This run uses the ASAP7 PDK with modified .lib files. The gates' delay, capacitance and power values were changed, so the results differ from those of the original ASAP7. The other PDK files (.lef, .gds, wire RC) are unchanged.

--- src/rtl/l1_eviction_buffer_pkg.sv ---
// ---------------------------------------------------------------------------
// l1_eviction_buffer_pkg
//   Shared types for the L1 eviction (write-back) buffer.
//   Contents:
//     lc3b_word       16-bit LC-3b address/word
//     lc3b_cacheline  128-bit cache line
//     lc3b_line_tag   line address bits [15:4]
//     lc3b_ewb_state  buffer controller states (IDLE, RD_L2, WR_L2, RESP)
//     line_base()     expands a line tag to a line-aligned byte address
// ---------------------------------------------------------------------------
package l1_eviction_buffer_pkg;

  typedef logic [15:0]  lc3b_word;
  typedef logic [127:0] lc3b_cacheline;
  typedef logic [11:0]  lc3b_line_tag;

  typedef enum logic [1:0] {
    IDLE  = 2'd0,
    RD_L2 = 2'd1,
    WR_L2 = 2'd2,
    RESP  = 2'd3
  } lc3b_ewb_state;

  localparam int LINE_OFFSET_BITS = 4;

  // Line-aligned address: the byte offset within the line is always zero.
  function automatic lc3b_word line_base(input lc3b_line_tag tag);
    return {tag, {LINE_OFFSET_BITS{1'b0}}};
  endfunction

endpackage

--- src/rtl/l1_ewb_storage.sv ---
// ---------------------------------------------------------------------------
// l1_ewb_storage
//   Entry storage for the eviction buffer: DEPTH x {valid, tag, data}, with a
//   fully associative tag lookup and a head-entry read port.
//   Ports:
//     clk, rst_n              clock / asynchronous active-low reset (clears valids)
//     wr_en, wr_idx           write (allocate or overwrite) entry wr_idx
//     wr_tag, wr_data         tag and line written
//     inv_en, inv_idx         invalidate entry inv_idx (drain completed)
//     lookup_tag              tag compared against every valid entry
//     match_any, match_idx    hit flag and encoded index of the matching entry
//     match_data              line stored in the matching entry
//     head_idx                entry to read for draining
//     head_tag, head_data     tag and line of entry head_idx
// ---------------------------------------------------------------------------
module l1_ewb_storage
  import l1_eviction_buffer_pkg::*;
#(
  parameter int DEPTH = 2,
  parameter int PTR_W = (DEPTH > 1) ? $clog2(DEPTH) : 1
) (
  input  logic               clk,
  input  logic               rst_n,
  input  logic               wr_en,
  input  logic [PTR_W-1:0]   wr_idx,
  input  lc3b_line_tag       wr_tag,
  input  lc3b_cacheline      wr_data,
  input  logic               inv_en,
  input  logic [PTR_W-1:0]   inv_idx,
  input  lc3b_line_tag       lookup_tag,
  output logic               match_any,
  output logic [PTR_W-1:0]   match_idx,
  output lc3b_cacheline      match_data,
  input  logic [PTR_W-1:0]   head_idx,
  output lc3b_line_tag       head_tag,
  output lc3b_cacheline      head_data
);

  logic [DEPTH-1:0] valid_vec;
  logic [DEPTH-1:0] match_vec;
  lc3b_line_tag     tag_arr  [DEPTH];
  lc3b_cacheline    data_arr [DEPTH];

  generate
    for (genvar gi = 0; gi < DEPTH; gi++) begin : g_entry
      logic          entry_valid_reg;
      lc3b_line_tag  entry_tag_reg;
      lc3b_cacheline entry_data_reg;

      // Allocation and drain never target the same entry in one cycle, so
      // the write/invalidate ordering below only matters for robustness.
      always_ff @(posedge clk or negedge rst_n) begin
        if (!rst_n) begin
          entry_valid_reg <= 1'b0;
        end else if (wr_en && (wr_idx == PTR_W'(gi))) begin
          entry_valid_reg <= 1'b1;
        end else if (inv_en && (inv_idx == PTR_W'(gi))) begin
          entry_valid_reg <= 1'b0;
        end
      end

      // Tag/data need no reset: they are qualified by the valid bit.
      always_ff @(posedge clk) begin
        if (wr_en && (wr_idx == PTR_W'(gi))) begin
          entry_tag_reg  <= wr_tag;
          entry_data_reg <= wr_data;
        end
      end

      assign valid_vec[gi] = entry_valid_reg;
      assign tag_arr[gi]   = entry_tag_reg;
      assign data_arr[gi]  = entry_data_reg;
      assign match_vec[gi] = entry_valid_reg && (entry_tag_reg == lookup_tag);
    end
  endgenerate

  // At most one entry can hold a given tag (writes to a buffered line
  // overwrite in place), so an OR-reduction encoder is sufficient.
  always_comb begin
    match_idx = '0;
    for (int i = 0; i < DEPTH; i++) begin
      if (match_vec[i]) begin
        match_idx = match_idx | PTR_W'(i);
      end
    end
  end

  assign match_any  = |match_vec;
  assign match_data = data_arr[match_idx];
  assign head_tag   = tag_arr[head_idx];
  assign head_data  = data_arr[head_idx];

`ifndef SYNTHESIS
  a_one_hot_match: assert property (@(posedge clk) disable iff (!rst_n) $onehot0(match_vec));
  a_match_valid:   assert property (@(posedge clk) disable iff (!rst_n) (match_vec & ~valid_vec) == '0);
`endif

endmodule

--- src/rtl/l1_eviction_buffer.sv ---
// ---------------------------------------------------------------------------
// l1_eviction_buffer
//   Write-back buffer between the L1 memory-side port and L2. Dirty-line
//   evictions are absorbed without touching L2, so the refill read that
//   follows an eviction reaches L2 first. Buffered lines drain to L2 in FIFO
//   order whenever no L1 request is pending.
//   Build option:
//     L1_EWB_FWD_EN  defined: a read hitting a buffered line is served from
//                    the buffer. Undefined: entries are drained up to and
//                    including the hit, then the line is read from L2.
//   Ports:
//     clk, rst_n                 clock / asynchronous active-low reset
//     l1_read, l1_write          L1 request (held until l1_resp)
//     l1_address, l1_wdata       L1 line address (bits [3:0] ignored), eviction data
//     l1_resp, l1_rdata          one-cycle completion pulse, read data
//     l2_read, l2_write          L2 request (held until l2_resp)
//     l2_address, l2_wdata       L2 line address (bits [3:0] zero), drain data
//     l2_resp, l2_rdata          L2 completion, L2 read data
// ---------------------------------------------------------------------------
module l1_eviction_buffer
  import l1_eviction_buffer_pkg::*;
#(
  parameter int DEPTH = 2
) (
  input  logic          clk,
  input  logic          rst_n,
  input  logic          l1_read,
  input  logic          l1_write,
  input  lc3b_word      l1_address,
  input  lc3b_cacheline l1_wdata,
  output logic          l1_resp,
  output lc3b_cacheline l1_rdata,
  output logic          l2_read,
  output logic          l2_write,
  output lc3b_word      l2_address,
  output lc3b_cacheline l2_wdata,
  input  logic          l2_resp,
  input  lc3b_cacheline l2_rdata
);

  localparam int PTR_W = (DEPTH > 1) ? $clog2(DEPTH) : 1;
  localparam int CNT_W = $clog2(DEPTH + 1);

  function automatic logic [PTR_W-1:0] ptr_inc(input logic [PTR_W-1:0] ptr);
    return (ptr == PTR_W'(DEPTH - 1)) ? '0 : ptr + PTR_W'(1);
  endfunction

  lc3b_ewb_state    state_reg, state_next;
  logic [PTR_W-1:0] head_reg, head_next;
  logic [PTR_W-1:0] tail_reg, tail_next;
  logic [CNT_W-1:0] count_reg, count_next;

  logic             l1_resp_reg, l1_resp_next;
  lc3b_cacheline    l1_rdata_reg, l1_rdata_next;
  logic             l2_read_reg, l2_read_next;
  logic             l2_write_reg, l2_write_next;
  lc3b_word         l2_address_reg, l2_address_next;
  lc3b_cacheline    l2_wdata_reg, l2_wdata_next;

  logic             st_wr_en;
  logic [PTR_W-1:0] st_wr_idx;
  logic             st_inv_en;
  logic             match_any;
  logic [PTR_W-1:0] match_idx;
  lc3b_cacheline    fwd_data;
  lc3b_line_tag     head_tag;
  lc3b_cacheline    head_data;
  lc3b_line_tag     req_tag;
  logic             full;
  logic             start_drain;
  logic             start_read;
  logic             enq_en;

  assign req_tag = l1_address[15:4];
  assign full    = (count_reg == CNT_W'(DEPTH));

  logic unused_addr_bits;
  assign unused_addr_bits = ^l1_address[3:0];
`ifndef L1_EWB_FWD_EN
  logic unused_fwd_data;
  assign unused_fwd_data = ^fwd_data;
`endif

  l1_ewb_storage #(
    .DEPTH (DEPTH),
    .PTR_W (PTR_W)
  ) u_storage (
    .clk        (clk),
    .rst_n      (rst_n),
    .wr_en      (st_wr_en),
    .wr_idx     (st_wr_idx),
    .wr_tag     (req_tag),
    .wr_data    (l1_wdata),
    .inv_en     (st_inv_en),
    .inv_idx    (head_reg),
    .lookup_tag (req_tag),
    .match_any  (match_any),
    .match_idx  (match_idx),
    .match_data (fwd_data),
    .head_idx   (head_reg),
    .head_tag   (head_tag),
    .head_data  (head_data)
  );

  always_comb begin
    state_next      = state_reg;
    head_next       = head_reg;
    tail_next       = tail_reg;
    count_next      = count_reg;
    l1_resp_next    = 1'b0;
    l1_rdata_next   = l1_rdata_reg;
    l2_read_next    = l2_read_reg;
    l2_write_next   = l2_write_reg;
    l2_address_next = l2_address_reg;
    l2_wdata_next   = l2_wdata_reg;
    st_wr_en        = 1'b0;
    st_wr_idx       = tail_reg;
    st_inv_en       = 1'b0;
    start_drain     = 1'b0;
    start_read      = 1'b0;
    enq_en          = 1'b0;

    case (state_reg)
      IDLE: begin
        if (l1_write && full && !match_any) begin
          // Make room first; the eviction is accepted on return to IDLE.
          start_drain = 1'b1;
        end else if (l1_write) begin
          st_wr_en = 1'b1;
          if (match_any) begin
            st_wr_idx = match_idx;
          end else begin
            enq_en     = 1'b1;
            tail_next  = ptr_inc(tail_reg);
            count_next = count_reg + CNT_W'(1);
          end
          state_next   = RESP;
          l1_resp_next = 1'b1;
        end else if (l1_read && match_any) begin
`ifdef L1_EWB_FWD_EN
          l1_rdata_next = fwd_data;
          state_next    = RESP;
          l1_resp_next  = 1'b1;
`else
          // L2 holds stale data for this line: flush in order up to it.
          start_drain = 1'b1;
`endif
        end else if (l1_read) begin
          start_read = 1'b1;
        end else if (count_reg != '0) begin
          start_drain = 1'b1;
        end
      end

      RD_L2: begin
        if (l2_resp) begin
          l1_rdata_next = l2_rdata;
          l2_read_next  = 1'b0;
          state_next    = RESP;
          l1_resp_next  = 1'b1;
        end
      end

      WR_L2: begin
        if (l2_resp) begin
          st_inv_en     = 1'b1;
          head_next     = ptr_inc(head_reg);
          count_next    = count_reg - CNT_W'(1);
          l2_write_next = 1'b0;
          // The waiting read's line just reached L2: fetch it directly.
          if (l1_read && match_any && (match_idx == head_reg)) begin
            start_read = 1'b1;
          end else begin
            state_next = IDLE;
          end
        end
      end

      RESP: begin
        state_next = IDLE;
      end

      default: begin
        state_next = IDLE;
      end
    endcase

    if (start_drain) begin
      state_next      = WR_L2;
      l2_write_next   = 1'b1;
      l2_address_next = line_base(head_tag);
      l2_wdata_next   = head_data;
    end
    if (start_read) begin
      state_next      = RD_L2;
      l2_read_next    = 1'b1;
      l2_address_next = line_base(req_tag);
    end
  end

  always_ff @(posedge clk or negedge rst_n) begin
    if (!rst_n) begin
      state_reg      <= IDLE;
      head_reg       <= '0;
      tail_reg       <= '0;
      count_reg      <= '0;
      l1_resp_reg    <= 1'b0;
      l1_rdata_reg   <= '0;
      l2_read_reg    <= 1'b0;
      l2_write_reg   <= 1'b0;
      l2_address_reg <= '0;
      l2_wdata_reg   <= '0;
    end else begin
      state_reg      <= state_next;
      head_reg       <= head_next;
      tail_reg       <= tail_next;
      count_reg      <= count_next;
      l1_resp_reg    <= l1_resp_next;
      l1_rdata_reg   <= l1_rdata_next;
      l2_read_reg    <= l2_read_next;
      l2_write_reg   <= l2_write_next;
      l2_address_reg <= l2_address_next;
      l2_wdata_reg   <= l2_wdata_next;
    end
  end

  assign l1_resp    = l1_resp_reg;
  assign l1_rdata   = l1_rdata_reg;
  assign l2_read    = l2_read_reg;
  assign l2_write   = l2_write_reg;
  assign l2_address = l2_address_reg;
  assign l2_wdata   = l2_wdata_reg;

`ifndef SYNTHESIS
  a_count_bound:  assert property (@(posedge clk) disable iff (!rst_n) count_reg <= CNT_W'(DEPTH));
  a_no_underflow: assert property (@(posedge clk) disable iff (!rst_n) st_inv_en |-> (count_reg != '0));
  a_no_overflow:  assert property (@(posedge clk) disable iff (!rst_n) enq_en |-> !full);
  a_enq_xor_deq:  assert property (@(posedge clk) disable iff (!rst_n) !(enq_en && st_inv_en));
  a_l2_exclusive: assert property (@(posedge clk) disable iff (!rst_n) !(l2_read_reg && l2_write_reg));
`endif

endmodule

--- config.mk ---
export PLATFORM = asap7
export DESIGN_NAME = l1_eviction_buffer
export DESIGN_NICKNAME = d
export VERILOG_FILES = /design/src/rtl/l1_eviction_buffer_pkg.sv /design/src/rtl/l1_ewb_storage.sv /design/src/rtl/l1_eviction_buffer.sv
export SDC_FILE = /design/constraint.sdc
export NUM_CORES = 1
export LEC_CHECK = 0
export BUFFER_PORTS_ARGS = -buffer_cell BUFx3_ASAP7_75t_R
export CORE_MARGIN = 1.2
export CORE_UTILIZATION = 40
export CORNER = TC
export CTS_BUF_LIST = BUFx16f_ASAP7_75t_R
export CTS_CLUSTER_SIZE = 20
export DETAILED_ROUTE_END_ITERATION = 16
export GPL_TIMING_DRIVEN = 0
export SLEW_MARGIN = 25
export SYNTH_ARGS = -nofsm -noshare
export SYNTH_HDL_FRONTEND = slang
export SYNTH_SLANG_ARGS = --single-unit
export TC_NLDM_LIB_FILES = /design/modified/asap7sc7p5t_AO_RVT_TT_nldm_211120.lib /design/modified/asap7sc7p5t_INVBUF_RVT_TT_nldm_220122.lib /design/modified/asap7sc7p5t_OA_RVT_TT_nldm_211120.lib /design/modified/asap7sc7p5t_SIMPLE_RVT_TT_nldm_211120.lib /design/modified/asap7sc7p5t_SEQ_RVT_TT_nldm_220123.lib
--- constraint.sdc ---
# times in ps, capacitances in fF
create_clock -name clk -period 850 [get_ports clk]
set_input_delay 170 -clock clk [delete_from_list [all_inputs] [get_ports clk]]
set_output_delay 170 -clock clk [all_outputs]
set_load 0.5 [all_outputs]
--- asap7_excerpts/config.mk ---
# Some lines of asap7/config.mk
# The design's config.mk overrides what is set with ?=.
export DONT_USE_CELLS          = *x1p*_ASAP7* *xp*_ASAP7*
export DONT_USE_CELLS          += SDF* ICG*
export IO_PLACER_H             ?= M4
export IO_PLACER_V             ?= M5
export PLACE_DENSITY ?= 0.60
export MIN_ROUTING_LAYER       ?= M2
export MIN_CLK_ROUTING_LAYER   ?= M4
export MAX_ROUTING_LAYER       ?= M7
--- asap7_excerpts/tech.lef ---
# Some lines of asap7/lef/asap7_tech_1x_201209.lef
LAYER M1
  TYPE ROUTING ;
  DIRECTION VERTICAL ;
  PITCH 0.036 ;
  WIDTH 0.018 ;
END M1
LAYER M2
  TYPE ROUTING ;
  DIRECTION HORIZONTAL ;
  WIDTH 0.018 ;
  PITCH 0.045 0.036 ;
END M2
LAYER M3
  TYPE ROUTING ;
  DIRECTION VERTICAL ;
  PITCH 0.036 ;
  WIDTH 0.018 ;
END M3
LAYER M4
  TYPE ROUTING ;
  DIRECTION HORIZONTAL ;
  PITCH 0.048 ;
  WIDTH 0.024 ;
END M4
LAYER M5
  TYPE ROUTING ;
  DIRECTION VERTICAL ;
  PITCH 0.048 ;
  WIDTH 0.024 ;
END M5
LAYER M6
  TYPE ROUTING ;
  DIRECTION HORIZONTAL ;
  PITCH 0.064 ;
  WIDTH 0.032 ;
END M6
LAYER M7
  TYPE ROUTING ;
  DIRECTION VERTICAL ;
  PITCH 0.064 ;
  WIDTH 0.032 ;
  TYPE ROUTING ;
  DIRECTION VERTICAL ;
END M7
# Some lines of asap7/lef/asap7sc7p5t_28_R_1x_220121a.lef
SITE asap7sc7p5t
  CLASS CORE ;
  SIZE 0.054 BY 0.270 ;
END asap7sc7p5t
--- asap7_excerpts/setRC.tcl ---
# Some lines of asap7/setRC.tcl
# kohm/um and fF/um, for estimates until the routed wires are extracted.
set_layer_rc -layer M2 -resistance 4.62311E-02 -capacitance 1.84542E-01
set_layer_rc -layer M3 -resistance 3.63251E-02 -capacitance 1.53955E-01
set_layer_rc -layer M4 -resistance 2.03083E-02 -capacitance 1.89434E-01
set_layer_rc -layer M5 -resistance 1.93005E-02 -capacitance 1.71593E-01
set_layer_rc -layer M6 -resistance 1.18619E-02 -capacitance 1.76146E-01
set_layer_rc -layer M7 -resistance 1.25311E-02 -capacitance 1.47030E-01
set_wire_rc -signal -resistance 3.23151E-02 -capacitance 1.73323E-01
set_wire_rc -clock -resistance 5.13971E-02 -capacitance 1.44549E-01
--- asap7_excerpts/modified/cells.lib ---
/* modified .lib: these are not the original PDK's values */
/* Excerpt of the modified library that the flow read. It holds, for a selection of cell families,
   the type with the most total area after synthesis of the first run. It also covers part of the
   worst setup path after synthesis of the first run. Some of that path's arcs have their delay
   table, with only the index points near the path's slews and loads. Of an arc's conditions, only
   those that set its delay on the path are kept. Further tables are examples, with their first few
   index points only. Units and nominal conditions, the same in each file, are given once.
   Everything else is left out. */
/* /design/modified/asap7sc7p5t_AO_RVT_TT_nldm_211120.lib (modified) */
library (asap7sc7p5t_AO_RVT_TT_nldm_211120) {
  delay_model : table_lookup;
  capacitive_load_unit (1,ff);
  leakage_power_unit : "1pW";
  time_unit : "1ps";
  voltage_unit : "1V";
  input_threshold_pct_fall : 50;
  input_threshold_pct_rise : 50;
  nom_voltage : 0.7;
  output_threshold_pct_fall : 50;
  output_threshold_pct_rise : 50;
  slew_lower_threshold_pct_fall : 10;
  slew_lower_threshold_pct_rise : 10;
  slew_upper_threshold_pct_fall : 90;
  slew_upper_threshold_pct_rise : 90;
  lu_table_template (delay_template_7x7_x1) {
    variable_1 : input_net_transition;
    variable_2 : total_output_net_capacitance;
  }
  power_lut_template (power_template_7x7_x1) {
    variable_1 : input_transition_time;
    variable_2 : total_output_net_capacitance;
  }
  cell (AO21x1_ASAP7_75t_R) {
    area : 0.08748;
    leakage_power () {
      value : 69.1598;
    }
    pin (Y) {
      direction : output;
      function : "(A1 * A2) + (B)";
      timing () {
        related_pin : "A1";
        timing_sense : positive_unate;
        timing_type : combinational;
        cell_rise (delay_template_7x7_x1) {
          index_1 ("5, 10, 20");
          index_2 ("0.72, 1.44, 2.88");
          values ( \
            "21.3722, 25.567, 33.1894", \
            "22.7923, 26.9851, 34.6005", \
            "25.4009, 29.5981, 37.229" \
          );
        }
      }
      internal_power () {
        related_pin : "B";
        when : "(!A1 * !A2)";
        rise_power (power_template_7x7_x1) {
          index_1 ("5, 10");
          index_2 ("0.72, 1.44, 2.88");
          values ( \
            "0.0626646, 0.0651781, 0.0672359", \
            "0.0600854, 0.0624569, 0.0645904" \
          );
        }
      }
    }
    pin (A1) {
      direction : input;
      capacitance : 0.483742;
      rise_capacitance : 0.483742;
      fall_capacitance : 0.476307;
    }
    pin (A2) {
      direction : input;
      capacitance : 0.495917;
      rise_capacitance : 0.495917;
      fall_capacitance : 0.495561;
    }
    pin (B) {
      direction : input;
      capacitance : 0.496541;
      rise_capacitance : 0.491124;
      fall_capacitance : 0.496541;
    }
  }
}
/* /design/modified/asap7sc7p5t_INVBUF_RVT_TT_nldm_220122.lib (modified) */
library (asap7sc7p5t_INVBUF_RVT_TT_nldm_211120) {
  lu_table_template (delay_template_7x7_x1) {
    variable_1 : input_net_transition;
    variable_2 : total_output_net_capacitance;
  }
  cell (BUFx2_ASAP7_75t_R) {
    area : 0.0729;
    leakage_power () {
      value : 81.8556;
    }
    pin (Y) {
      direction : output;
      function : "A";
    }
    pin (A) {
      direction : input;
      capacitance : 0.390024;
      rise_capacitance : 0.390024;
      fall_capacitance : 0.389988;
    }
  }
  cell (BUFx3_ASAP7_75t_R) {
    area : 0.08748;
    pin (Y) {
      direction : output;
      function : "A";
      timing () {
        related_pin : "A";
        timing_sense : positive_unate;
        timing_type : combinational;
        cell_rise (delay_template_7x7_x1) {
          index_1 ("5, 10");
          index_2 ("2.88, 5.76");
          values ( \
            "31.9374, 39.5357", \
            "35.1056, 42.6992" \
          );
        }
      }
    }
    pin (A) {
      direction : input;
      capacitance : 0.459601;
      rise_capacitance : 0.459601;
      fall_capacitance : 0.459583;
    }
  }
  cell (INVx1_ASAP7_75t_R) {
    area : 0.04374;
    leakage_power () {
      value : 46.0429;
    }
    pin (Y) {
      direction : output;
      function : "!A";
      timing () {
        related_pin : "A";
        timing_sense : negative_unate;
        timing_type : combinational;
        cell_rise (delay_template_7x7_x1) {
          index_1 ("5, 10");
          index_2 ("0.72, 1.44, 2.88");
          values ( \
            "12.6401, 18.0095, 28.5032", \
            "15.9198, 21.2571, 31.6826" \
          );
        }
      }
    }
    pin (A) {
      direction : input;
      capacitance : 0.452547;
      rise_capacitance : 0.452547;
      fall_capacitance : 0.452342;
    }
  }
}
/* /design/modified/asap7sc7p5t_OA_RVT_TT_nldm_211120.lib (modified) */
library (asap7sc7p5t_OA_RVT_TT_nldm_211120) {
  lu_table_template (delay_template_7x7_x1) {
    variable_1 : input_net_transition;
    variable_2 : total_output_net_capacitance;
  }
  cell (OA211x2_ASAP7_75t_R) {
    area : 0.11664;
    leakage_power () {
      value : 153.693;
    }
    pin (Y) {
      direction : output;
      function : "(A1 * B * C) + (A2 * B * C)";
    }
    pin (A1) {
      direction : input;
      capacitance : 0.405116;
      rise_capacitance : 0.400992;
      fall_capacitance : 0.405116;
    }
    pin (A2) {
      direction : input;
      capacitance : 0.429034;
      rise_capacitance : 0.42882;
      fall_capacitance : 0.429034;
    }
    pin (B) {
      direction : input;
      capacitance : 0.326864;
      rise_capacitance : 0.326864;
      fall_capacitance : 0.321666;
    }
    pin (C) {
      direction : input;
      capacitance : 0.335697;
      rise_capacitance : 0.335697;
      fall_capacitance : 0.32856;
    }
  }
  cell (OA22x2_ASAP7_75t_R) {
    area : 0.1458;
    pin (Y) {
      direction : output;
      function : "(A1 * B1) + (A1 * B2) + (A2 * B1) + (A2 * B2)";
      timing () {
        related_pin : "B1";
        timing_sense : positive_unate;
        timing_type : combinational;
        when : "(A1 * !A2 * !B2)";
        cell_rise (delay_template_7x7_x1) {
          index_1 ("10, 20, 40");
          index_2 ("1.44, 2.88, 5.76");
          values ( \
            "32.6352, 37.7292, 46.5906", \
            "35.958, 41.04, 49.8442", \
            "41.8942, 47.0417, 55.8839" \
          );
        }
      }
    }
    pin (A1) {
      direction : input;
      capacitance : 0.454205;
      rise_capacitance : 0.448679;
      fall_capacitance : 0.454205;
    }
    pin (A2) {
      direction : input;
      capacitance : 0.486266;
      rise_capacitance : 0.486266;
      fall_capacitance : 0.48578;
    }
    pin (B1) {
      direction : input;
      capacitance : 0.415126;
      rise_capacitance : 0.41506;
      fall_capacitance : 0.415126;
    }
    pin (B2) {
      direction : input;
      capacitance : 0.460367;
      rise_capacitance : 0.460367;
      fall_capacitance : 0.454725;
    }
  }
  cell (OA33x2_ASAP7_75t_R) {
    area : 0.1458;
    pin (Y) {
      direction : output;
      function : "(A1 * B1) + (A1 * B2) + (A1 * B3) + (A2 * B1) + (A2 * B2) + (A2 * B3) + (A3 * B1) + (A3 * B2) + (A3 * B3)";
      timing () {
        related_pin : "A1";
        timing_sense : positive_unate;
        timing_type : combinational;
        when : "(!A2 * !A3 * B1 * !B2 * !B3)";
        cell_rise (delay_template_7x7_x1) {
          index_1 ("10, 20");
          index_2 ("1.44, 2.88");
          values ( \
            "38.2078, 43.5532", \
            "41.5733, 46.9175" \
          );
        }
      }
    }
    pin (A1) {
      direction : input;
      capacitance : 0.428075;
      rise_capacitance : 0.427169;
      fall_capacitance : 0.428075;
    }
    pin (A2) {
      direction : input;
      capacitance : 0.403239;
      rise_capacitance : 0.403099;
      fall_capacitance : 0.403239;
    }
    pin (A3) {
      direction : input;
      capacitance : 0.456866;
      rise_capacitance : 0.456866;
      fall_capacitance : 0.45013;
    }
    pin (B1) {
      direction : input;
      capacitance : 0.455555;
      rise_capacitance : 0.450029;
      fall_capacitance : 0.455555;
    }
    pin (B2) {
      direction : input;
      capacitance : 0.439466;
      rise_capacitance : 0.434195;
      fall_capacitance : 0.439466;
    }
    pin (B3) {
      direction : input;
      capacitance : 0.485606;
      rise_capacitance : 0.485606;
      fall_capacitance : 0.485597;
    }
  }
}
/* /design/modified/asap7sc7p5t_SIMPLE_RVT_TT_nldm_211120.lib (modified) */
library (asap7sc7p5t_SIMPLE_RVT_TT_nldm_211120) {
  lu_table_template (delay_template_7x7_x1) {
    variable_1 : input_net_transition;
    variable_2 : total_output_net_capacitance;
  }
  power_lut_template (power_template_7x7_x1) {
    variable_1 : input_transition_time;
    variable_2 : total_output_net_capacitance;
  }
  cell (AND2x2_ASAP7_75t_R) {
    area : 0.08748;
    leakage_power () {
      value : 97.3609;
    }
    pin (Y) {
      direction : output;
      function : "(A * B)";
    }
    pin (A) {
      direction : input;
      capacitance : 0.449493;
      rise_capacitance : 0.449493;
      fall_capacitance : 0.437196;
    }
    pin (B) {
      direction : input;
      capacitance : 0.489479;
      rise_capacitance : 0.489203;
      fall_capacitance : 0.489479;
    }
  }
  cell (AND3x1_ASAP7_75t_R) {
    area : 0.08748;
    pin (Y) {
      direction : output;
      function : "(A * B * C)";
      timing () {
        related_pin : "A";
        timing_sense : positive_unate;
        timing_type : combinational;
        cell_rise (delay_template_7x7_x1) {
          index_1 ("40, 80");
          index_2 ("0.72, 1.44");
          values ( \
            "46.407, 52.154", \
            "56.2905, 62.049" \
          );
        }
      }
    }
    pin (A) {
      direction : input;
      capacitance : 0.548472;
      rise_capacitance : 0.547865;
      fall_capacitance : 0.548472;
    }
    pin (B) {
      direction : input;
      capacitance : 0.514304;
      rise_capacitance : 0.514304;
      fall_capacitance : 0.503224;
    }
    pin (C) {
      direction : input;
      capacitance : 0.51363;
      rise_capacitance : 0.51363;
      fall_capacitance : 0.501528;
    }
  }
  cell (AND5x1_ASAP7_75t_R) {
    area : 0.11664;
    pin (Y) {
      direction : output;
      function : "(A * B * C * D * E)";
      timing () {
        related_pin : "B";
        timing_sense : positive_unate;
        timing_type : combinational;
        cell_rise (delay_template_7x7_x1) {
          index_1 ("5, 10, 20");
          index_2 ("5.76, 11.52");
          values ( \
            "85.7961, 121.09", \
            "87.4625, 122.754", \
            "90.8354, 126.134" \
          );
        }
      }
    }
    pin (A) {
      direction : input;
      capacitance : 0.479372;
      rise_capacitance : 0.477595;
      fall_capacitance : 0.479372;
    }
    pin (B) {
      direction : input;
      capacitance : 0.434926;
      rise_capacitance : 0.434926;
      fall_capacitance : 0.424991;
    }
    pin (C) {
      direction : input;
      capacitance : 0.434063;
      rise_capacitance : 0.434063;
      fall_capacitance : 0.423044;
    }
    pin (D) {
      direction : input;
      capacitance : 0.435401;
      rise_capacitance : 0.435401;
      fall_capacitance : 0.423398;
    }
    pin (E) {
      direction : input;
      capacitance : 0.469672;
      rise_capacitance : 0.469672;
      fall_capacitance : 0.456737;
    }
  }
  cell (NAND2x1_ASAP7_75t_R) {
    area : 0.08748;
    leakage_power () {
      value : 50.1795;
    }
    pin (Y) {
      direction : output;
      function : "(!A) + (!B)";
      timing () {
        related_pin : "A";
        timing_sense : negative_unate;
        timing_type : combinational;
        cell_rise (delay_template_7x7_x1) {
          index_1 ("5, 10");
          index_2 ("0.72, 1.44, 2.88");
          values ( \
            "13.6978, 17.6105, 25.2421", \
            "15.9621, 20.0033, 27.6094" \
          );
        }
      }
    }
    pin (A) {
      direction : input;
      capacitance : 0.732735;
      rise_capacitance : 0.732735;
      fall_capacitance : 0.705939;
    }
    pin (B) {
      direction : input;
      capacitance : 0.732845;
      rise_capacitance : 0.731744;
      fall_capacitance : 0.732845;
    }
  }
  cell (NOR2x1_ASAP7_75t_R) {
    area : 0.08748;
    leakage_power () {
      value : 68.1121;
    }
    pin (Y) {
      direction : output;
      function : "(!A * !B)";
      timing () {
        related_pin : "A";
        timing_sense : negative_unate;
        timing_type : combinational;
        cell_rise (delay_template_7x7_x1) {
          index_1 ("5, 10");
          index_2 ("0.72, 1.44, 2.88");
          values ( \
            "12.2499, 15.953, 23.2483", \
            "14.2345, 17.9669, 25.3" \
          );
        }
      }
      internal_power () {
        related_pin : "B";
        rise_power (power_template_7x7_x1) {
          index_1 ("5, 10, 20");
          index_2 ("0.72, 1.44, 2.88");
          values ( \
            "0.134568, 0.137205, 0.1391", \
            "0.130301, 0.13436, 0.135485", \
            "0.127372, 0.129534, 0.131937" \
          );
        }
      }
    }
    pin (A) {
      direction : input;
      capacitance : 0.821115;
      rise_capacitance : 0.790269;
      fall_capacitance : 0.821115;
    }
    pin (B) {
      direction : input;
      capacitance : 0.834088;
      rise_capacitance : 0.834088;
      fall_capacitance : 0.832062;
    }
  }
  cell (OR2x2_ASAP7_75t_R) {
    area : 0.08748;
    leakage_power () {
      value : 132.164;
    }
    pin (Y) {
      direction : output;
      function : "(A) + (B)";
      timing () {
        related_pin : "A";
        timing_sense : positive_unate;
        timing_type : combinational;
        cell_rise (delay_template_7x7_x1) {
          index_1 ("5, 10, 20");
          index_2 ("1.44, 2.88");
          values ( \
            "27.4744, 32.4842", \
            "30.0941, 35.1276", \
            "35.0945, 40.0629" \
          );
        }
      }
    }
    pin (A) {
      direction : input;
      capacitance : 0.430709;
      rise_capacitance : 0.421139;
      fall_capacitance : 0.430709;
    }
    pin (B) {
      direction : input;
      capacitance : 0.442649;
      rise_capacitance : 0.442649;
      fall_capacitance : 0.441625;
    }
  }
  cell (TIEHIx1_ASAP7_75t_R) {
    area : 0.04374;
    leakage_power () {
      value : 0.596246;
    }
    pin (H) {
      direction : output;
      function : "1";
    }
  }
  cell (XOR2x1_ASAP7_75t_R) {
    area : 0.17496;
    pin (Y) {
      direction : output;
      function : "(A * !B) + (!A * B)";
      timing () {
        related_pin : "B";
        timing_sense : positive_unate;
        timing_type : combinational;
        when : "!A";
        cell_rise (delay_template_7x7_x1) {
          index_1 ("20, 40");
          index_2 ("0.72, 1.44");
          values ( \
            "25.8649, 29.268", \
            "30.753, 34.156" \
          );
        }
      }
    }
    pin (A) {
      direction : input;
      capacitance : 1.24558;
      rise_capacitance : 1.24558;
      fall_capacitance : 1.23228;
    }
    pin (B) {
      direction : input;
      capacitance : 1.24852;
      rise_capacitance : 1.24852;
      fall_capacitance : 1.21426;
    }
  }
  cell (XOR2x2_ASAP7_75t_R) {
    area : 0.16038;
    leakage_power () {
      value : 198.615;
    }
    pin (Y) {
      direction : output;
      function : "(A * !B) + (!A * B)";
    }
    pin (A) {
      direction : input;
      capacitance : 0.755086;
      rise_capacitance : 0.688101;
      fall_capacitance : 0.755086;
    }
    pin (B) {
      direction : input;
      capacitance : 0.797065;
      rise_capacitance : 0.797065;
      fall_capacitance : 0.790756;
    }
  }
}
/* /design/modified/asap7sc7p5t_SEQ_RVT_TT_nldm_220123.lib (modified) */
library (asap7sc7p5t_SEQ_RVT_TT_nldm_220123) {
  lu_table_template (delay_template_7x7) {
    variable_1 : input_net_transition;
    variable_2 : total_output_net_capacitance;
  }
  power_lut_template (passive_power_template_7x1) {
    variable_1 : input_transition_time;
  }
  cell (DFFASRHQNx1_ASAP7_75t_R) {
    area : 0.37908;
    leakage_power () {
      value : 279.898;
    }
    pin (QN) {
      direction : output;
      function : "IQN";
      timing () {
        related_pin : "CLK";
        timing_sense : non_unate;
        timing_type : rising_edge;
        cell_rise (delay_template_7x7) {
          index_1 ("5, 10, 20");
          index_2 ("0.72, 1.44");
          values ( \
            "56.4146, 62.1199", \
            "58.3118, 64.0152", \
            "62.0027, 67.7251" \
          );
        }
      }
    }
    pin (CLK) {
      direction : input;
      capacitance : 0.388835;
      rise_capacitance : 0.388835;
      fall_capacitance : 0.387321;
      internal_power () {
        when : "(!D * !RESETN * !SETN * !QN)";
        rise_power (passive_power_template_7x1) {
          index_1 ("5, 10, 20");
          values ( \
            "0.157538, 0.155824, 0.152945" \
          );
        }
      }
    }
    pin (D) {
      direction : input;
      capacitance : 0.47181;
      rise_capacitance : 0.47181;
      fall_capacitance : 0.469354;
    }
    pin (RESETN) {
      direction : input;
      capacitance : 0.621424;
      rise_capacitance : 0.621424;
      fall_capacitance : 0.619352;
    }
    pin (SETN) {
      direction : input;
      capacitance : 0.906738;
      rise_capacitance : 0.904882;
      fall_capacitance : 0.906738;
    }
    ff (IQN,IQNN) {
      clear : "!SETN";
      clocked_on : "CLK";
      next_state : "!D";
      preset : "!RESETN";
    }
  }
}
# results with the modified .lib
# --- Cells and area after synthesis of the first run, for the excerpt's cell types ---
synth_cell_usage:
  columns: ["cell_type", "count", "area_um2"]
  rows:
  - ["DFFASRHQNx1", 279, 105.763]
  - ["AO21x1", 538, 47.064]
  - ["NOR2x1", 411, 35.954]
  - ["INVx1", 411, 17.977]
  - ["OA211x2", 134, 15.630]
  - ["NAND2x1", 148, 12.947]
  - ["BUFx2", 106, 7.727]
  - ["BUFx3", 35, 3.062]
  - ["AND2x2", 29, 2.537]
  - ["OA22x2", 15, 2.187]
  - ["XOR2x2", 13, 2.085]
  - ["AND3x1", 10, 0.875]
  - ["OR2x2", 7, 0.612]
  - ["AND5x1", 4, 0.467]
  - ["XOR2x1", 1, 0.175]
  - ["OA33x2", 1, 0.146]
  - ["TIEHIx1", 1, 0.044]
  - ["other types (20)", 377, 95.864]
  - ["all cells", 2520, 351.116]

# --- Slew, load and delay along the worst setup path after synthesis of the first run ---
# Ideal clock, no wire load.
synth_path_start:
  kind: "input to register"
  input_arrival_ps: 170.0
synth_arcs:
  columns: ["cell_type", "pins", "edges", "input_transition_ps", "fanout", "load_cap_fF", "cell_delay_ps", "t_out_ps"]
  rows:
  - ["BUFx3", "A->Y", "rise->rise", 0.0, 8, 5.10, 34.6, 204.6]
  - ["XOR2x1", "B->Y", "rise->rise", 34.4, 1, 0.49, 28.3, 232.9]
  - ["AND2x2", "B->Y", "rise->rise", 20.2, 2, 0.95, 34.4, 267.3]
  - ["AND5x1", "B->Y", "rise->rise", 14.8, 5, 3.85, 77.4, 344.7]
  - ["AND3x1", "A->Y", "rise->rise", 64.8, 1, 0.43, 50.2, 394.9]
  - ["OA33x2", "A1->Y", "rise->rise", 17.5, 1, 0.73, 38.1, 433.0]
  - ["BUFx4f", "A->Y", "rise->rise", 14.1, 7, 3.07, 35.5, 468.5]
  - ["BUFx2", "A->Y", "rise->rise", 20.0, 10, 4.89, 53.5, 522.0]
  - ["AND2x2", "B->Y", "rise->rise", 45.5, 1, 0.42, 41.3, 563.2]
  - ["OA22x2", "B1->Y", "rise->rise", 13.0, 1, 0.47, 30.2, 593.4]
synth_capture:
  arrival_time_ps: 593.4
  required_time_ps: 826.2
  setup_slack_ps: 232.8

# results with the modified .lib
==> out/metrics.csv, run 1 <==
metric;value;unit
status;finished clean;
power.density;6850;mW/mm^2
crit_family;simple AND/OR/NAND/NOR gates;
fin_nets;3658;
irDropWorstVdd;1.76;mV
drive_above_1_share;29.0;%
clk_pin_slew;23;ps
pwr-share-comb;46.5;%
ys.flop_type;DFFHQNx1;
fp.dieH;32.0;um
layout_commonest_cell;BUFx3;
vias;25179;
fmax;1720;MHz
ys_seq_area_share;53.4;%
crit_chain;XOR2x2 > AND3x1 > AND5x1 > AND3x1 > OA33x2 > BUFx4f > BUFx4f > BUFx6f > AO21x1;
min_period;581;ps
clk_latency;140;ps
p_int;0.00182;W
num_antenna_cells;0;
clockBufferDepth;3;
cts-hold-fix-buffers;0;
cts_setup_buffers;0;
reg2reg_from;u_storage.g_entry[1].entry_tag_reg[9];
layout_common_cells;569 x BUFx3, 538 x AO21x1, 425 x INVx1;
worstPathArrival;694;ps
first_global_vias;23102;
setup.worst_path.end_class;flop;
place_inst;3613;
timing.final.crit_share;68.3;%
ys_ff_latch;559;
core-area;869;um^2
setup_viol;0;
drv_slew;0;
cts-root-buf;BUFx16f;
numClockSinks;559;
cts_tree;done;
switching_share;38.7;%
overflow;0;
port-buffer-count;535;
rsz0062_at_grt;false;
grt_pass1_wl;14.0;mm
routedWlPerCell;2.57;um
synth_cell_types;37;
worst-path-buf-inv;3;
synthArstFlopShare;49.9;%
fill_cells;4508;
htree_num_levels;2;
relSlewSlack;42.0;%
final_cells;3682;
post-place-ws;134;ps
synth_cells;2520;
synth_area;351;um^2
gp_congestion;0.597;
area_delta_synth_final;23.8;%
viasPerCell;6.84;
grt_max_degree;68;
cts_resized;0;
clock_skew;12.1;ps
p_switching;0.00115;W
ant_nets;0;
setup_tns;0;ps
die_area;0.00103;mm^2
grt.total_usage;10.8;%
worstPathMaxFanout;10;
max_stage_delay;87;ps
routed_wl;9.45;mm
crit_path_top_delay_cell;AND5x1;
ys_warn_count;1;
rows;109;
drt_iter0_drc;520;
start_util;40.4;%
synth.avg_cell_area;0.139;um^2
worstMarginPinSlew;185;ps
dr.pass1.iters;4;
cp-startpoint;u_storage.g_entry[1].entry_tag_reg[9];
cts_buffers;39;
start_kind;flop;
crit_type;flop to flop;
required;963;ps
largest_reg_flops;256;
hp-class;input pin to async pin;
seqPwrFrac;35.6;%
place_hpwl;7.23;mm
maxCapViolCount;0;
p_clk_share;17.9;%
ios;552;
die_x;32.0;um
final-hold-violation-count;0;
fin_ws;269;ps
p_leak;255;nW
drc;0;
-- routing by layer --
metal  vias to the layer above  GRT usage (%)  wire [um]
M7                           -              0          0
M1                        9398              -          -
M2                       13905           24.6       3600
M4                         300           4.78       1120
M6                           0              0          0
M5                           2           2.52        369
M3                        1574           20.9       4350
-- per-stage QoR --
| stage | utilization, % | cell area [um^2] | total power [W] | hold WS, ps |
|---|---|---|---|---|
| floorplan | - | 363 | 0.00197 | 61.5 |
| global placement | 48.1 | 418 | 0.00244 | 64.2 |
| detailed placement | 48.3 | 420 | 0.00246 | 64.3 |
| CTS | 50.0 | 435 | 0.00300 | 34.0 |
| global route | 50.0 | 435 | 0.00313 | 32.9 |
| finish | 50.0 | 435 | 0.00298 | 43.0 |
-- Yosys cell counts, types with 4 or more instances --
| cell | n | area (um^2) |
|---|---|---|
| BUFx2 | 106 | 7.73 |
| DFFASRHQNx1 | 279 | 106 |
| AOI21x1 | 14 | 1.63 |
| AO211x2 | 12 | 2.80 |
| NOR2x1 | 411 | 36.0 |
| AND3x1 | 10 | 0.875 |
| OA22x2 | 15 | 2.19 |
| OA211x2 | 134 | 15.6 |
| XNOR2x2 | 4 | 0.642 |
| AOI22x1 | 5 | 0.729 |
| BUFx4f | 4 | 0.467 |
| INVx1 | 411 | 18.0 |
| AND4x1 | 7 | 0.714 |
| AND5x1 | 4 | 0.467 |
| BUFx3 | 35 | 3.06 |
| AO21x1 | 538 | 47.1 |
| OAI21x1 | 4 | 0.467 |
| OR2x2 | 7 | 0.612 |
| OA21x2 | 5 | 0.510 |
| BUFx6f | 28 | 4.08 |
| DFFHQNx1 | 280 | 81.6 |
| AND2x2 | 29 | 2.54 |
| NAND2x1 | 148 | 12.9 |
| XOR2x2 | 13 | 2.08 |
-- layout make-up --
type	instances	area (um^2)	area share [%]
flip-flops and latches	559	187	43.1
well taps	273	7.96	1.83
clock buffers	41	13.2	3.03
inverters	411	18.0	4.14
multi-input cells	1374	130	29.9
plain buffers	174	15.6	3.59
repair buffers	539	48.2	11.1
clock inverters	28	1.85	0.426
tie cells	283	12.4	2.85
-- power groups by stage --
| stage | sequential (W) | clock [W] | combinational, W |
|---|---|---|---|
| detailed placement | 0.00108 | 0 | 0.00138 |
| floorplan | 0.00105 | 0 | 0.000924 |
| CTS | 0.00106 | 0.000540 | 0.00139 |
| finish | 0.00106 | 0.000532 | 0.00138 |
| global route | 0.00108 | 0.000563 | 0.00148 |
| global placement | 0.00107 | 0 | 0.00137 |
-- worst paths after layout --
kind	to	slack [ps]	cells past startpoint
worst min register to register	l2_read	63	1
min in group clk	l1_rdata[102]	62	2
worst min-delay path	l1_rdata[29]	43	1
worst max register to register	l2_wdata[76]	269	9
worst max-delay path	l2_wdata[76]	269	9
max in group asynchronous	l2_wdata[13]	547	3
-- cells by family (layout without fill, tap and decap cells) --
family	after synthesis	after routing	synth area share [%]
AOI/OAI and AO/OA	737	737	20.7
xor gates and xnor gates	18	18	0.826
buffers and inverters	585	1193	9.56
DFF	559	559	53.4
other	2	283	0.0249
and+or+nand+nor	619	619	15.5
(Power assumes the default switching activity.)
==> run 2: changes to the inputs <==
--- a/config.mk
+++ b/config.mk
@@ -5,6 +5,7 @@
 export SDC_FILE = /design/constraint.sdc
 export NUM_CORES = 1
 export LEC_CHECK = 0
+export ABC_AREA = 1
 export BUFFER_PORTS_ARGS = -buffer_cell BUFx3_ASAP7_75t_R
 export CORE_MARGIN = 1.2
 export CORE_UTILIZATION = 40
==> constraint.sdc (replaced) <==
# times in ps, capacitances in fF
create_clock -name clk -period 560 [get_ports clk]
set_input_delay 112 -clock clk [delete_from_list [all_inputs] [get_ports clk]]
set_output_delay 112 -clock clk [all_outputs]
set_load 0.5 [all_outputs]
# results with the modified .lib
==> out/metrics.csv, run 2 <==
metric;value;unit;change
crit_type;flop to flop;;unchanged
cts-root-buf;BUFx16f;;unchanged
grt_pass1_wl;14.3;mm;was 14.0 mm
synth_most_common_cell;NOR2x1;;was AO21x1
drt_iter0_drc;360;;was 520
power.density;9710;mW/mm^2;was 6850 mW/mm^2
fp.dieH;32.9;um;was 32.0 um
die_x;32.9;um;was 32.0 um
pwr-share-comb;47.6;%;was 46.5%
overflow;0;;unchanged
worstPathMaxFanout;8;;was 10
num_antenna_cells;0;;unchanged
viasPerCell;6.52;;was 6.84
synthArstFlopShare;49.9;%;unchanged
p_clk_share;17.3;%;was 17.9%
drt-m2-wl;3.60;mm;about the same
setup.worst_path.end_class;flop;;unchanged
core-area;919;um^2;was 869 um^2
synth_cells;2665;;was 2520
hold_ws;8.72;ps;was 43.0 ps
rows;112;;was 109
clk_latency;141;ps;was 140 ps
seqPwrFrac;35.1;%;was 35.6%
final_cells;4030;;was 3682
drv_slew;0;;unchanged
htree_num_levels;2;;unchanged
ios;552;;unchanged
first_global_vias;24836;;was 23102
status;finished clean;;unchanged
ys.flop_type;DFFHQNx1;;unchanged
ys_ff_latch;559;;unchanged
dr.pass1.iters;4;;unchanged
start_kind;flop;;unchanged
synth.avg_cell_area;0.139;um^2;about the same
worstPathArrival;670;ps;was 694 ps
synth_top_area_share;28.5;%;was 30.1%
routed_wl;9.64;mm;was 9.45 mm
final_util;51.6;%;was 50.0%
route.m4.wl;1.09;mm;was 1.12 mm
start_util;40.4;%;about the same
port-buffer-count;531;;was 535
drc;0;;unchanged
min_period;552;ps;was 581 ps
irDropWorstVdd;2.85;mV;was 1.76 mV
worstMarginPinSlew;200;ps;was 185 ps
netlist_top_cells_count;519 x NOR2x1, 374 x INVx1, 372 x AO21x1, 280 x DFFHQNx1, 279 x DFFASRHQNx1;;was 538 x AO21x1, 411 x INVx1, 411 x NOR2x1, 280 x DFFHQNx1, 279 x DFFASRHQNx1
routedWlPerCell;2.39;um;was 2.57 um
final-hold-violation-count;0;;unchanged
grt.total_usage;10.5;%;was 10.8%
hp-class;input pin to flop;;was input pin to async pin
vias;26283;;was 25179
p_leak;285;nW;was 255 nW
wl_m3;4.53;mm;was 4.35 mm
synth_area_leader_cell;DFFASRHQNx1;;unchanged
required;678;ps;was 963 ps
p_switching;0.00189;W;was 0.00115 W
gp_congestion;0.572;;was 0.597
layout_commonest_cell;BUFx3;;unchanged
largest_reg_flops;256;;unchanged
ys_seq_area_share;50.5;%;was 53.4%
maxCapViolCount;0;;unchanged
relSlewSlack;37.4;%;was 42.0%
ys_warn_count;1;;unchanged
numClockSinks;559;;unchanged
setup_viol;0;;unchanged
layout_common_cells;560 x BUFx3, 518 x NOR2x1, 382 x INVx1;;was 569 x BUFx3, 538 x AO21x1, 425 x INVx1
switching_share;41.1;%;was 38.7%
rsz0062_at_grt;true;;was false
drive_above_1_share;28.4;%;was 29.0%
grt_max_degree;60;;was 68
ant_nets;0;;unchanged
synth_area;371;um^2;was 351 um^2
fin_nets;3997;;was 3658
clk_pin_slew;24;ps;was 23 ps
clock_skew;11.8;ps;was 12.1 ps
die_area;0.00108;mm^2;was 0.00103 mm^2
place_hpwl;7.39;mm;was 7.23 mm
yosys-top-cells-area;DFFASRHQNx1 29%, DFFHQNx1 22%, NOR2x1 12%, AO21x1 8.8%, AOI21x1 6.2%;;was DFFASRHQNx1 30%, DFFHQNx1 23%, AO21x1 13%, NOR2x1 10%, INVx1 5.1%
area_delta_synth_final;27.8;%;was 23.8%
fmax;1810;MHz;was 1720 MHz
place_inst;3762;;was 3613
clockBufferDepth;3;;unchanged
p_int;0.00271;W;was 0.00182 W
synth_cell_types;30;;was 37
cts_buffers;38;;was 39
cts_tree;done;;unchanged
p_total;0.00461;W;was 0.00298 W
timing.final.crit_share;98.6;%;was 68.3%
==> run 2: critical path, stage by stage, from the launching register on <==
cell and delay (ps):
DFFASRHQNx1 76, INVx3 27, OAI21x1 18, NOR2x1 24
NAND2x1 20, NOR2x1 23, INVx2 21, NOR2x1 22
NOR2x2 29, NAND2x2 18, AND2x4 37, INVx4 18
NOR2x2 19, BUFx12f 43, BUFx12f 47, BUFx12f 52
OAI21x1 19
==> run 2: cell families (layout without fill, tap and decap cells) <==
family / after synthesis / count (layout) / share of synthesized area (%)
buffers and inverters: 558 / 1361 / 9.23
other: 2 / 283 / 0.0236
flip-flops: 559 / 559 / 50.5
AO/OA/AOI/OAI: 725 / 725 / 19.9
XOR/XNOR: 22 / 22 / 0.951
AND/OR/NAND/NOR: 799 / 799 / 19.4
==> run 2: final cells by class <==
cell class / count / area [um^2]
Tap cell: 281 / 8.19
Timing Repair Buffer: 738 / 64.9
Multi-Input combinational cell: 1546 / 149
Clock buffer: 39 / 12.5
Buffer: 176 / 20.8
Inverter: 378 / 16.7
Clock inverter: 30 / 1.95
Tie cell: 283 / 12.4
Fill cell: 4730 / 445
Sequential cell: 559 / 187
==> run 2: worst paths after layout <==
kind                                                              start                                       end  slack (ps)  cells after the start
worst max-delay path               u_storage.g_entry[1].entry_valid_reg  u_storage.g_entry[1].entry_data_reg[123]           8                     16
worst min-delay path                                       l1_wdata[70]   u_storage.g_entry[0].entry_data_reg[70]           9                      3
worst max register to register     u_storage.g_entry[1].entry_valid_reg  u_storage.g_entry[1].entry_data_reg[123]           8                     16
worst min register to register  u_storage.g_entry[0].entry_data_reg[17]   u_storage.g_entry[0].entry_data_reg[17]          58                      1
max in group asynchronous                                         rst_n                              l2_wdata[13]         307                      4
min in group asynchronous                                         rst_n                              l2_wdata[60]          23                      2
==> run 2: per-layer routing <==
metal  up-vias  part of all wire [%]  GRT usage [%]
M7           -                     0              0
M6           0                     0              0
M5           0                   4.3           2.63
M4         314                    11           3.55
M3        1489                    47           21.0
M2       14436                    37           24.1
M1       10044                     -              -
==> run 2: power by group through the flow <==
stage / logic (W) / clock network (W) / registers (W)
finish: 0.00219 / 0.000797 / 0.00162
global route: 0.00234 / 0.000846 / 0.00166
CTS: 0.00218 / 0.000808 / 0.00162
detailed placement: 0.00213 / 0 / 0.00164
global placement: 0.00210 / 0 / 0.00163
floorplan: 0.00143 / 0 / 0.00159
==> run 2: timing repair <==
item / CTS / global route
endpoints found under the hold margin: 239 / 0
gates cloned: 7 / 5
gates resized for setup: 47 / 75
setup buffers: 1 / 5
hold buffers: 185 / 0
pin swaps: 1 / 6
endpoints found under the setup margin: 322 / 361
==> run 2: per-stage QoR <==
stage	cell area, um^2	TNS [ps]	worst slack, ps
after global routing	474	-926	-14.3
final	474	0	7.81
after global placement	438	-51705	-126
after floorplan	383	0	4.16
after detailed placement	439	-23044	-81.8
after CTS	470	-8.21	-1.53
==> run 3: changes to the inputs <==
==> constraint.sdc (replaced) <==
# times in ps, capacitances in fF
create_clock -name clk -period 620 [get_ports clk]
set_input_delay 124 -clock clk [delete_from_list [all_inputs] [get_ports clk]]
set_output_delay 124 -clock clk [all_outputs]
set_load 0.5 [all_outputs]
# results with the modified .lib
==> out/metrics.csv, run 3 (synthesis results as in run 2) <==
metric;value;unit;change
status;finished clean;;unchanged
gp_congestion;0.572;;unchanged
final_util;49.4;%;was 51.6%
crit_type;flop to flop;;unchanged
clk_latency;141;ps;about the same
required;733;ps;was 678 ps
drc;0;;unchanged
p_total;0.00408;W;was 0.00461 W
cts-hold-fix-buffers;1;;was 185
cts_resized;0;;was 47
worst-path-buf-inv;4;;was 6
die_area;0.00108;mm^2;unchanged
start_kind;flop;;unchanged
layout_commonest_cell;BUFx3;;unchanged
routed_wl;9.41;mm;was 9.64 mm
r2r_slack;35;ps;was 8 ps
worstPathMaxFanout;10;;was 8
core-area;919;um^2;unchanged
start_util;40.4;%;unchanged
vias;25377;;was 26283
crit_path_top_delay_cell;BUFx6f;;was DFFASRHQNx1
ant_nets;0;;unchanged
grt_max_degree;60;;unchanged
crit_family;simple AND/OR/NAND/NOR gates;;was buffers and inverters
relSlewSlack;39.5;%;was 37.4%
max_stage_delay;64;ps;was 76 ps
dr.pass1.iters;3;;was 4
port-buffer-count;531;;unchanged
setup_tns;0;ps;unchanged
min_period;585;ps;was 552 ps
drv_slew;0;;unchanged
grt_pass1_wl;14.0;mm;was 14.3 mm
grt.total_usage;10.3;%;was 10.5%
hold_ws;16.0;ps;was 8.72 ps
numClockSinks;559;;unchanged
clock_skew;12.0;ps;was 11.8 ps
hp-class;input pin to flop;;unchanged
layout_common_cells;568 x BUFx3, 519 x NOR2x1, 384 x INVx1;;was 560 x BUFx3, 518 x NOR2x1, 382 x INVx1
area_delta_synth_final;22.3;%;was 27.8%
fill_cells;4751;;was 4730
whs_endpoint;l1_rdata[108];;was u_storage.g_entry[0].entry_data_reg[70]
p_leak;266;nW;was 285 nW
cts-root-buf;BUFx16f;;unchanged
maxCapViolCount;0;;unchanged
hold_depth;2;;was 3
overflow;0;;unchanged
ios;552;;unchanged
min_from;l2_rdata[108];;was l1_wdata[70]
largest_reg_flops;256;;unchanged
htree_num_levels;2;;unchanged
die_x;32.9;um;unchanged
first_global_vias;23836;;was 24836
cts_buffers;38;;unchanged
clk_pin_slew;25;ps;was 24 ps
irDropWorstVdd;2.54;mV;was 2.85 mV
routedWlPerCell;2.45;um;was 2.39 um
rows;112;;unchanged
worstMarginPinSlew;194;ps;was 200 ps
drt_iter0_drc;427;;was 360
clockBufferDepth;3;;unchanged
final-hold-violation-count;0;;unchanged
reg2reg_from;u_storage.g_entry[1].entry_tag_reg[10];;was u_storage.g_entry[1].entry_valid_reg
timing.final.crit_share;94.3;%;was 98.6%
num_antenna_cells;0;;unchanged
viasPerCell;6.62;;was 6.52
r2r_cells;14;;was 16
cts_setup_buffers;0;;was 1
power.density;8980;mW/mm^2;was 9710 mW/mm^2
drive_above_1_share;24.3;%;was 28.4%
setup.worst_path.end_class;flop;;unchanged
cts_tree;done;;unchanged
r2r-end;l2_wdata[108];;was u_storage.g_entry[1].entry_data_reg[123]
place_hpwl;7.39;mm;unchanged
fmax;1710;MHz;was 1810 MHz
rsz0062_at_grt;false;;was true
fin_nets;3799;;was 3997
setup_viol;0;;unchanged
fp.dieH;32.9;um;unchanged
crit_chain;BUFx2 > NAND2x1 > NAND2x1 > NOR2x1 > NAND3x1 > NOR2x1 > NOR2x2 > NAND3x1 > NAND2x1 > BUFx4f > BUFx6f > BUFx6f > NOR2x1 > AOI21x1;;was INVx3 > OAI21x1 > NOR2x1 > NAND2x1 > NOR2x1 > INVx2 > NOR2x1 > NOR2x2 > NAND2x2 > AND2x4 > INVx4 > NOR2x2 > BUFx12f > BUFx12f > BUFx12f > OAI21x1
worstPathArrival;698;ps;was 670 ps
[run 3: cell count changes in the layout (fill, tap and decap cells not counted), sizes merged]
cell  before  now
BUF      953  755
[run 3: worst max-delay path by stage]
stage,from,endpoint,cells after the start
after floorplan,l1_address[15],u_storage.g_entry[1].entry_data_reg[100],15
after global placement,rst_n,l2_wdata[13],1
after detailed placement,l1_address[15],l2_wdata[98],14
after CTS,u_storage.g_entry[1].entry_valid_reg,l2_wdata[116],14
after global routing,u_storage.g_entry[1].entry_tag_reg[10],l2_wdata[98],14
final,u_storage.g_entry[1].entry_tag_reg[10],l2_wdata[108],14
[run 3: where the power goes]
| group | internal [W] | switching [W] | total [W] |
|---|---|---|---|
| sequential | 0.00114 | 0.000314 | 0.00145 |
| clock | 0.000377 | 0.000341 | 0.000719 |
| combinational | 0.000876 | 0.00103 | 0.00191 |
[run 3: final cells by class]
cell class / count / area [um^2] / share of cell area, %
clock buffers: 39 / 12.5 / 2.76
well taps: 281 / 8.19 / 1.80
clock inverters: 30 / 1.95 / 0.430
inverters: 378 / 16.6 / 3.66
flip-flops and latches: 559 / 187 / 41.3
multi-input cells: 1546 / 149 / 32.9
plain buffers: 180 / 17.6 / 3.89
repair buffers: 536 / 48.0 / 10.6
tie cells: 283 / 12.4 / 2.73
[run 3: stage by stage]
step / instances / instance area [um^2] / worst slack (ps)
detailed placement: 3762 / 439 / -33.8
floorplan: 2946 / 383 / 52.2
global route: 3832 / 454 / 3.70
finish: 3832 / 454 / 35.1
global placement: 3758 / 438 / -78.2
CTS: 3832 / 454 / 26.7
[run 3: per-layer routing]
metal  global-route usage, %  wire [um]  vias up  part of all wire (%)
M1                         -          -     9648                     -
M2                      23.2       3480    13975                    37
M3                      20.2       4330     1419                    46
M4                      4.07       1120      333                    12
M5                      3.03        482        2                   5.1
M6                         0          0        0                     0
M7                         0          0        -                     0
